==> src/rtl/priority_encoder.sv <==
// Registered N-input priority encoder: y is the index of the highest set bit of a, valid = |a.
// Optional build macro PRIENC_ONEHOT_EN adds a registered one-hot copy of the winner (y_onehot).
module priority_encoder #(
  parameter int N = 4
) (
  input  logic                   clk,
  input  logic                   rst_n,
  input  logic                   en,
  input  logic [N-1:0]           a,
  output logic [$clog2(N)-1:0]   y,
`ifdef PRIENC_ONEHOT_EN
  output logic [N-1:0]           y_onehot,
`endif
  output logic                   valid
);

  localparam int W = $clog2(N);

  // Sample interface: en=1 captures a on the rising edge; en=0 holds every output.
  // There is no backpressure; the result is visible exactly one clock after capture.
  logic [W-1:0] idx_c;
  logic         any_c;
  logic [N-1:0] onehot_c;

  // Ascending scan, so the last (highest) set bit wins.
  always_comb begin
    idx_c    = '0;
    any_c    = 1'b0;
    onehot_c = '0;
    for (int i = 0; i < N; i++) begin
      if (a[i]) begin
        idx_c       = W'(i);
        any_c       = 1'b1;
        onehot_c    = '0;
        onehot_c[i] = 1'b1;
      end
    end
  end

  always_ff @(posedge clk or negedge rst_n) begin
    if (!rst_n) begin
      y     <= '0;
      valid <= 1'b0;
    end else if (en) begin
      y     <= idx_c;
      valid <= any_c;
    end
  end

`ifdef PRIENC_ONEHOT_EN
  always_ff @(posedge clk or negedge rst_n) begin
    if (!rst_n) begin
      y_onehot <= '0;
    end else if (en) begin
      y_onehot <= onehot_c;
    end
  end
`else
  // Without the one-hot port the winner vector has no consumer.
  logic unused_onehot;
  assign unused_onehot = ^onehot_c;
`endif

endmodule

==> config.mk <==
export PLATFORM = asap7
export DESIGN_NAME = priority_encoder
export DESIGN_NICKNAME = d
export VERILOG_FILES = /design/src/rtl/priority_encoder.sv
export SDC_FILE = /design/constraint.sdc
export NUM_CORES = 1
export LEC_CHECK = 0
export BUFFER_PORTS_ARGS = -buffer_cell BUFx3_ASAP7_75t_R
export CORE_AREA = 1 1 5.1 5.3
export CORNER = TC
export CTS_CLUSTER_DIAMETER = 40
export DETAILED_ROUTE_END_ITERATION = 12
export DIE_AREA = 0 0 6.1 6.3
export GPL_ROUTABILITY_DRIVEN = 0
export PLACE_DENSITY = 0.4
export SKIP_CTS_REPAIR_TIMING = 1
export SLEW_MARGIN = 15
export SYNTH_ARGS = -nofsm -noshare
export SYNTH_HDL_FRONTEND = slang
export SYNTH_SLANG_ARGS = --single-unit
==> constraint.sdc <==
# times in ps, capacitances in fF
create_clock -name clk -period 185 [get_ports clk]
set_clock_uncertainty 5 [all_clocks]
set_input_delay 37 -clock clk [delete_from_list [all_inputs] [get_ports clk]]
set_output_delay 37 -clock clk [all_outputs]
set_load 2 [all_outputs]
==> Word-level counts from Yosys, hierarchy flattened <==
Index checks and enable logic that the tools add are counted.
{ "word_totals": {"ff_bits": 3, "latch_bits": 0, "ram_bits": 0, "romBits": 0, "in_bits": 7, "output_inout_bits": 3, "elab_cells": 9, "n_memories": 0} }
{ "op_classes": {"addsub": 0, "multipliers": 0, "div_mod_pow": 0, "n_lt_le_gt_ge": 0, "n_eq_ne": 0, "n_shift": 0, "muxes": 7, "bitwise": 0, "n_reduce_logical": 0} }
{ "ops": {"columns": ["operator", "n"], "rows": [
  ["$mux W1", 5],
  ["$mux W2", 2]
]} }

==> Logic depth before layout (Yosys ltp) <==
Gate-level depths: netlist of run 1.
{ "depth": {"depth_word": 4, "depth_mapped": 3, "depth_no_buf": 3} }

==> Worst setup path before layout of run 1 <==
No wires, ideal clock.
{ "synth_timing": {"path_type": "register to output", "from": "register y[0]", "to": "output port y[0]", "t_arrival_ps": 78.8, "required_ps": 143.0, "path_slack_ps": 64.2, "stages_incl_launch_ff": 2, "path_buffers": 0, "cell_sequence": "DFFASRHQNx1 INVx1"} }
{ "synth_lines": {"columns": ["item", "line", "rtl"], "rows": [
  ["from (decl)", "10", "output logic [$clog2(N)-1:0] y,"],
  ["from (signal assigned)", "45", "y <= idx_c;"]
]} }
No word-level cell between the ends.

==> Worst setup path after layout of run 1 <==
{ "layout_timing": {"from": "register y[0]", "to": "output port y[0]"} }
No word-level cell between the ends.

==> impl_results.md, run 1 <==
- Status: finished clean
- Arr. time, crit path: ~130 ps
- RSZ-0062 raised after global routing: false
- Fin util: 0.257
- Avg Inst Size Synth: 0.131 sq um
- DP HPWL: approximately 40 um
- Cell Pwr Density: 14400 nW/um^2
- Total negative slack: 0 ps
- Final Hold Viols: 0
- Rows: 15
- Seq/Total Area, Yosys: 0.542
- M4 WL post-DR: 8 um
- Internal: ~0.046 mW
- Nets: 40
- Routed wl M3: 14 um
- Leakage: between 2 and 3 nW
- Die width: 6.10 um
- Main combinational cell family by area after synthesis: compound AO/OA/AOI/OAI gates
- Syn. warnings: 1
- Post-Layout Cell Count: 62
- Setup slack, reg-to-reg: 71 ps
- H-tree Lvls: 1
- Number of global-route vias before repair: 198
- Via-per-instance ratio: 2.95
- IO buf count: 9
- Io pins: 10
- Synthesized cell area: 2.10 sq um
- Yosys cell types: 9
- #FFs+latches synth: 3
- Fmax: 5840 MHz
- Grt total ovfl: 0
- Drt initial violations: 0
- WL M2: around 17 um
- Final worst-path cycle share: 0.926
- Pre-CTS WS: 42.7 ps
- Ratio of cells with drive above 1 in the final layout: 0.563
- Max rail drop VDD: 2.58 mV
- Synthesized instance count: 16
- Clk sink count: 3
- CORE AREA: between 15 and 20 sq um
- Sequential Power Share: 0.316
- Endpoints failing setup: 0
- CTS tree: done
- P&R area growth vs syn: 101%
- Area share of fa/ha/maj cells after synthesis: 0
- XOR/XNOR share of the synthesized area: 0
- Commonest non-fill, non-tap cell in the layout: BUFx3
- Crit start category: flop
- Relative slew slack: 0.901
- Post-DRT Antenna Nets: 0
- HP Class: in -> async
- Die height: between 6 and 7 um
- Worst-margin pin slew: between 30 and 40 ps
- Net Switching: 0.0145 mW
- Net Sw Frac: 0.239
- Wire per inst: ~0.69 um
- Largest net degree at the start of global routing: 5
- Die area: roughly 38 sq um
- # diodes: 0
- Drt pass-1 iters: 1
- Req. time, crit path: 143 ps
- Initial Util: 0.128
- Clk Latency, worst-skew pair: 33 ps
- Most frequent cells in the layout: 9 x BUFx3, 5 x INVx1, 5 x BUFx2, 3 x DFFASRHQNx1, 3 x TIEHIx1
- DRC viols: 0
- Total CTS buffers: 3
- Clock power share: 0.503
- GRT Overall Usage: 0.0162
- CP Max Fanout: 2
- First-pass GRT wire length: just over 70 um
- PnR worst setup slack: 13.7 ps
- Post-Route WL: 43 um
- Crit end category: primary output
- Dpl cells: 57
- Simple-Gate Fraction of Synth Area: 0.0972
- Bufs on Longest Clock Path: 2
- Comb pwr share: 0.181
- Max cap viols: 0
- Clock root buffer master: BUFx2
- Compound-Gate Fraction of Synth Area: 0.208
- Clock slew seen by the registers of the worst setup and hold paths: 9 ps
- Crit path kind: reg -> out
- Final-report max-slew violation count: 0
- Number of fill cells: 89
- DR vias: 183
- Tmin final: ~170 ps
[layer usage]
metal / track usage / part of all wire / vias up
M5: 0.0131 / 0.047 / 0
M7: 0 / 0 / -
M2: 0.0287 / 0.40 / 88
M4: 0.0195 / 0.19 / 4
M6: 0 / 0 / 0
M1: - / - / 78
M3: 0.0220 / 0.33 / 13
[power by group through the flow]
| stage | logic (mW) | clock network (mW) | registers [mW] |
|---|---|---|---|
| final | 0.0110 | 0.0305 | 0.0192 |
| after global routing | 0.0117 | 0.0319 | 0.0193 |
| after CTS | 0.0108 | 0.0309 | 0.0192 |
| after detailed placement | 0.0108 | 0 | 0.0195 |
| after global placement | 0.0107 | 0 | 0.0195 |
| after floorplan | 0.00452 | 0 | 0.0194 |
[state kept, by name, summed over array words and instances (netlist names)]
register and cells:
valid 1, y 2
[path summary, 6_finish.rpt]
| kind | depth (start not counted) | endpoint | startpoint |
|---|---|---|---|
| max | 2 | y[0] | y[0] |
| min | 2 | valid | rst_n |
| max reg2reg | 2 | valid | valid |
| min reg2reg | 1 | y[0] | y[0] |
| max in group asynchronous | 2 | y[0] | rst_n |
| min in group clk | 3 | y[0] | en |
[through the flow]
| step | area (sq um) | total power, mW | hold WS, ps |
|---|---|---|---|
| after CTS | 4.14 | 0.0610 | -12.4 |
| after global routing | 4.21 | 0.0628 | 3.21 |
| after detailed placement | 3.85 | 0.0303 | 24.1 |
| after global placement | 3.85 | 0.0302 | 24.0 |
| final | 4.21 | 0.0607 | 3.37 |
| after floorplan | 2.19 | 0.0239 | 10.8 |
[cell type report]
class / count / area [sq um] / share of cell area
sequential: 3 / 1.14 / 0.270
tap: 30 / 0.875 / 0.208
timing repair buffer: 10 / 0.860 / 0.204
multi-input combinational: 6 / 0.642 / 0.152
clock buffer: 4 / 0.292 / 0.0692
inverter: 6 / 0.277 / 0.0657
tie: 3 / 0.131 / 0.0311
[cells in the mapped netlist]
| library cell | count | share of area |
|---|---|---|
| INVx1 | 5 | 0.10 |
| OR3x1 | 1 | 0.042 |
| AOI21x1 | 1 | 0.056 |
| OA21x2 | 2 | 0.097 |
| TIEHIx1 | 1 | 0.021 |
| INVx2 | 1 | 0.028 |
| OR5x1 | 1 | 0.056 |
| DFFASRHQNx1 | 3 | 0.54 |
| OA211x2 | 1 | 0.056 |
[cell families (layout without fill, tap and decap cells)]
kind of cell / Yosys count / in the layout
compound gates: 4 / 4
simple gates: 2 / 2
other cells: 1 / 3
buf+inv: 6 / 20
flops: 3 / 3
[worst max-delay path, stage by stage (launching register included)]
cell and delay [ps]:
DFFASRHQNx1 62, INVx1 14, BUFx3 20
Power figures use the tool's default switching activity.
==> inputs of run 2 (changes only) <==
--- a/config.mk
+++ b/config.mk
@@ -13,6 +13,7 @@
 export DIE_AREA = 0 0 6.1 6.3
 export GPL_ROUTABILITY_DRIVEN = 0
 export PLACE_DENSITY = 0.4
+export SETUP_SLACK_MARGIN = 15.0
 export SKIP_CTS_REPAIR_TIMING = 1
 export SLEW_MARGIN = 15
 export SYNTH_ARGS = -nofsm -noshare
==> run 2 against run 1 <==
Final cell count increased by 1.6%. Utilization increased by 0.53 points. Clock power is essentially flat. Setup slack worse by 0.14 ps. Combinational power grew 4%. Routed wire length is 2.3% higher. Register-to-register slack got worse by 15 ps. Flip-flop and latch count is the same. Largest power group unchanged. Highest routed layer unchanged.
==> impl_results.md, run 2 (synthesized netlist as in run 1, its figures left out) <==
- Crit path kind: reg -> out
- Routing usage on M4: 0.0195
- Placed inst area: around 3.8 sq um
- Via-per-instance ratio: between 2 and 3
- Setup slack, reg-to-reg: 56 ps
- Crit path max-delay family: flip-flops
- Clk Latency, worst-skew pair: 33 ps
- CP Buf/Inv Count: 2
- Fmax: 5830 MHz
- CORE AREA: roughly 16 sq um
- RSZ-0062 raised after global routing: true
- Leakage: 3.01 nW
- Post-DRT Antenna Nets: 0
- Grt peak-use layer: M2
- Cell breakdown of the critical path: INVx1 -> BUFx3
- Commonest non-fill, non-tap cell in the layout: BUFx3
- Bufs on Longest Clock Path: 2
- Relative slew slack: 0.900
- DRC viols: 0
- DR vias: 187
- Total negative slack: 0 ps
- Ratio of cells with drive above 1 in the final layout: 0.576
- Fin util: 0.262
- Post-Route WL: between 40 and 50 um
- Fin area: 4.30 sq um
- Number of fill cells: 90
- Slowest CP cell: DFFASRHQNx1
- Wire per inst: 0.698 um
- DP HPWL: 40.4 um
- Tot Pwr: 0.0611 mW
- Clock slew seen by the registers of the worst setup and hold paths: 9 ps
- Largest net degree at the start of global routing: 5
- GRT M2 Usage: 0.0287
- P&R area growth vs syn: 105%
- Number of global-route vias before repair: 198
- Clk sink count: 3
- Max incr delay on CP: 62 ps
- Register area: 1.14 sq um
- Crit start category: flop
- H-tree Lvls: 1
- Post-Layout Cell Count: 63
- IO buf count: 9
- GRT Overall Usage: 0.0162
- Nets: 41
- Crit end category: primary output
- Grt total ovfl: 0
- Total CTS buffers: 3
- GRT M3 Usage: 0.0220
- Largest Register: y
- Endpoints failing setup: 0
- Final-report max-slew violation count: 0
- Cell Pwr Density: between 10000 and 15000 nW/um^2
- Final worst-path cycle share: 0.927
- Max cap viols: 0
- Worst-margin pin slew: 31.9 ps
- Drt initial violations: 0
- Final hold slack: 3.39 ps
- Tmin final: roughly 170 ps
- PnR worst setup slack: between 10 and 15 ps
- Die height: 6.30 um
- Pre-CTS WS: 42.7 ps
- Io pins: 10
- Status: finished clean
- Max rail drop VDD: 2.61 mV
- Area of the multi-input gates: 0.642 sq um
- # diodes: 0
- Clock root buffer master: BUFx2
- Dpl cells: 57
- Req. time, crit path: 143 ps
- HP Class: in -> async
- Final Hold Viols: 0
- Max FFs per register: 2
- CP Max Fanout: 2
- Drt pass-1 iters: 1
- Most frequent cells in the layout: 10 x BUFx3, 5 x INVx1, 5 x BUFx2, 3 x DFFASRHQNx1, 3 x TIEHIx1
- Rows: 15
- Initial Util: 0.128
- First-pass GRT wire length: 72 um
- Die area: 38.4 sq um
- Arr. time, crit path: 129 ps
- Largest registers: y x2, valid x1
- CTS tree: done
- Die width: 6.10 um
[run 2: cell types whose count changed in the layout (fill, tap and decap cells not counted), sizes merged]
| cell | before | now |
|---|---|---|
| BUF | 14 | 15 |
[run 2: path summary, 6_finish.rpt]
kind / from / end / depth (start not counted)
worst max-delay path: y[0] / y[0] / 2
worst min register to register: y[0] / y[0] / 1
worst min-delay path: rst_n / valid / 2
min in group clk: en / y[0] / 3
max in group asynchronous: rst_n / y[0] / 2
worst max register to register: valid / valid / 3
[run 2: cell type report]
class | count | area share
multi-input combinational | 6 | 0.149
sequential | 3 | 0.264
inverter | 6 | 0.0644
timing repair buffer | 11 | 0.220
clock buffer | 4 | 0.0678
tie | 3 | 0.0305
tap | 30 | 0.203
[run 2: routing by layer]
| layer | share of wire | wire length [um] |
|---|---|---|
| M3 | 0.34 | 15 |
| M5 | 0.045 | 2 |
| M6 | 0 | 0 |
| M7 | 0 | 0 |
| M2 | 0.41 | 18 |
| M4 | 0.18 | 8 |
[run 2: power by group]
| group | internal, mW | switching (mW) | total (mW) |
|---|---|---|---|
| clock network | 0.0215 | 0.00905 | 0.0305 |
| registers | 0.0185 | 0.000666 | 0.0192 |
| logic | 0.00647 | 0.00490 | 0.0114 |
==> inputs of run 3 (changes only) <==
--- a/config.mk
+++ b/config.mk
@@ -13,6 +13,7 @@
 export DIE_AREA = 0 0 6.1 6.3
 export GPL_ROUTABILITY_DRIVEN = 0
 export PLACE_DENSITY = 0.4
+export RECOVER_POWER = 50
 export SETUP_SLACK_MARGIN = 15.0
 export SKIP_CTS_REPAIR_TIMING = 1
 export SLEW_MARGIN = 15
==> run 3 against run 2 <==
Sequential power hardly changed. Critical path depth unchanged. Flip-flop and latch count is the same. Largest cell class unchanged. Highest routed layer unchanged.
==> impl_results.md, run 3 (synthesized netlist as in run 1, its figures left out) <==
- Tot Pwr: just over 0.06 mW
- Final hold slack: 4.91 ps
- Nets: between 40 and 50
- Wire per inst: 0.698 um
- CTS tree: done
- Clock root buffer master: BUFx2
- Dpl cells: 57
- Area of the multi-input gates: 0.642 sq um
- HP Class: in -> async
- Arr. time, crit path: ~130 ps
- GRT Overall Usage: 0.0162
- Die width: 6.10 um
- RSZ-0062 raised after global routing: true
- Post-Layout Cell Count: 63
- Io pins: 10
- Tmin final: 171 ps
- CP Buf/Inv Count: 2
- Cell breakdown of the critical path: INVx1 -> BUFx3
- Most frequent cells in the layout: 9 x BUFx3, 6 x BUFx2, 5 x INVx1, 3 x DFFASRHQNx1, 3 x TIEHIx1
- Final worst-path cycle share: 0.927
- H-tree Lvls: 1
- Worst-margin pin slew: around 32 ps
- Die height: 6.30 um
- Initial Util: 0.128
- Drt pass-1 iters: 1
- Cell Pwr Density: 14200 nW/um^2
- Via-per-instance ratio: 3.02
- Total CTS buffers: 3
- Max incr delay on CP: 62 ps
- Endpoints failing setup: 0
- DP HPWL: 40.4 um
- Final-report max-slew violation count: 0
- Post-Route WL: 44 um
- Clk sink count: 3
- Crit start category: flop
- Drt initial violations: 0
- Register area: roughly 1.1 sq um
- Crit path max-delay family: flip-flops
- Final Hold Viols: 0
- Largest registers: y x2, valid x1
- WL M2: 18 um
- # diodes: 0
- First-pass GRT wire length: 72 um
- Setup slack, reg-to-reg: around 56 ps
- Crit path kind: reg -> out
- Total negative slack: 0 ps
- Max FFs per register: 2
- P&R area growth vs syn: 104%
- Req. time, crit path: 143 ps
- CORE AREA: 16.4 sq um
- Status: finished clean
- CP Max Fanout: 2
- Clk Latency, worst-skew pair: 33 ps
- Max cap viols: 0
- M4 WL post-DR: around 8 um
- Leakage: 2.97 nW
- Number of global-route vias before repair: 198
- Post-DRT Antenna Nets: 0
- Commonest non-fill, non-tap cell in the layout: BUFx3
- DRC viols: 0
- Max rail drop VDD: 2.59 mV
- Clock slew seen by the registers of the worst setup and hold paths: 9 ps
- DR vias: 190
- Number of fill cells: slightly above 90
- Ratio of cells with drive above 1 in the final layout: 0.576
- Largest Register: y
- Fmax: about 5800 MHz
- IO buf count: 9
- Largest net degree at the start of global routing: 5
- Bufs on Longest Clock Path: 2
- Slowest CP cell: DFFASRHQNx1
- Die area: around 38 sq um
- Relative slew slack: 0.900
- Routed wl M3: 15 um
- Crit end category: primary output
- Rows: 15
- Grt total ovfl: 0
## run 3: cell count changes in the layout (fill, tap and decap cells not counted)
| cell | change |
|---|---|
| BUFx3 | -1 |
| BUFx2 | +1 |
## run 3: final cells by class
type | count | area share
tie cells | 3 | 0.0306
repair buffers | 11 | 0.218
flip-flops and latches | 3 | 0.265
clock buffers | 4 | 0.0680
inverters | 6 | 0.0646
well taps | 30 | 0.204
multi-input cells | 6 | 0.150
## run 3: stage by stage
step	setup slack (ps)	utilization	instance area, sq um
floorplan	64.2	-	2.19
global placement	42.8	0.235	3.85
detailed placement	42.7	0.235	3.85
CTS	12.0	0.252	4.14
global route	8.11	0.261	4.29
finish	13.6	0.261	4.29
## run 3: path summary, 6_finish.rpt
check	from	endpoint	depth (start not counted)
max	y[0]	y[0]	2
min	rst_n	valid	2
max reg2reg	valid	valid	3
min reg2reg	y[0]	y[0]	1
max in group asynchronous	rst_n	y[0]	2
min in group clk	en	y[0]	3
## run 3: layer usage
layer,vias to the layer above,global-route usage,share of wire
M1,80,-,-
M2,93,0.0287,0.41
M3,13,0.0220,0.34
M4,4,0.0195,0.18
M5,0,0.0131,0.045
M6,0,0,0
M7,-,0,0
## run 3: power breakdown
group	internal, mW	switching, mW	leakage [nW]
clock network	0.0215	0.00905	0.273
registers	0.0185	0.000667	0.594
logic	0.00634	0.00488	2.11
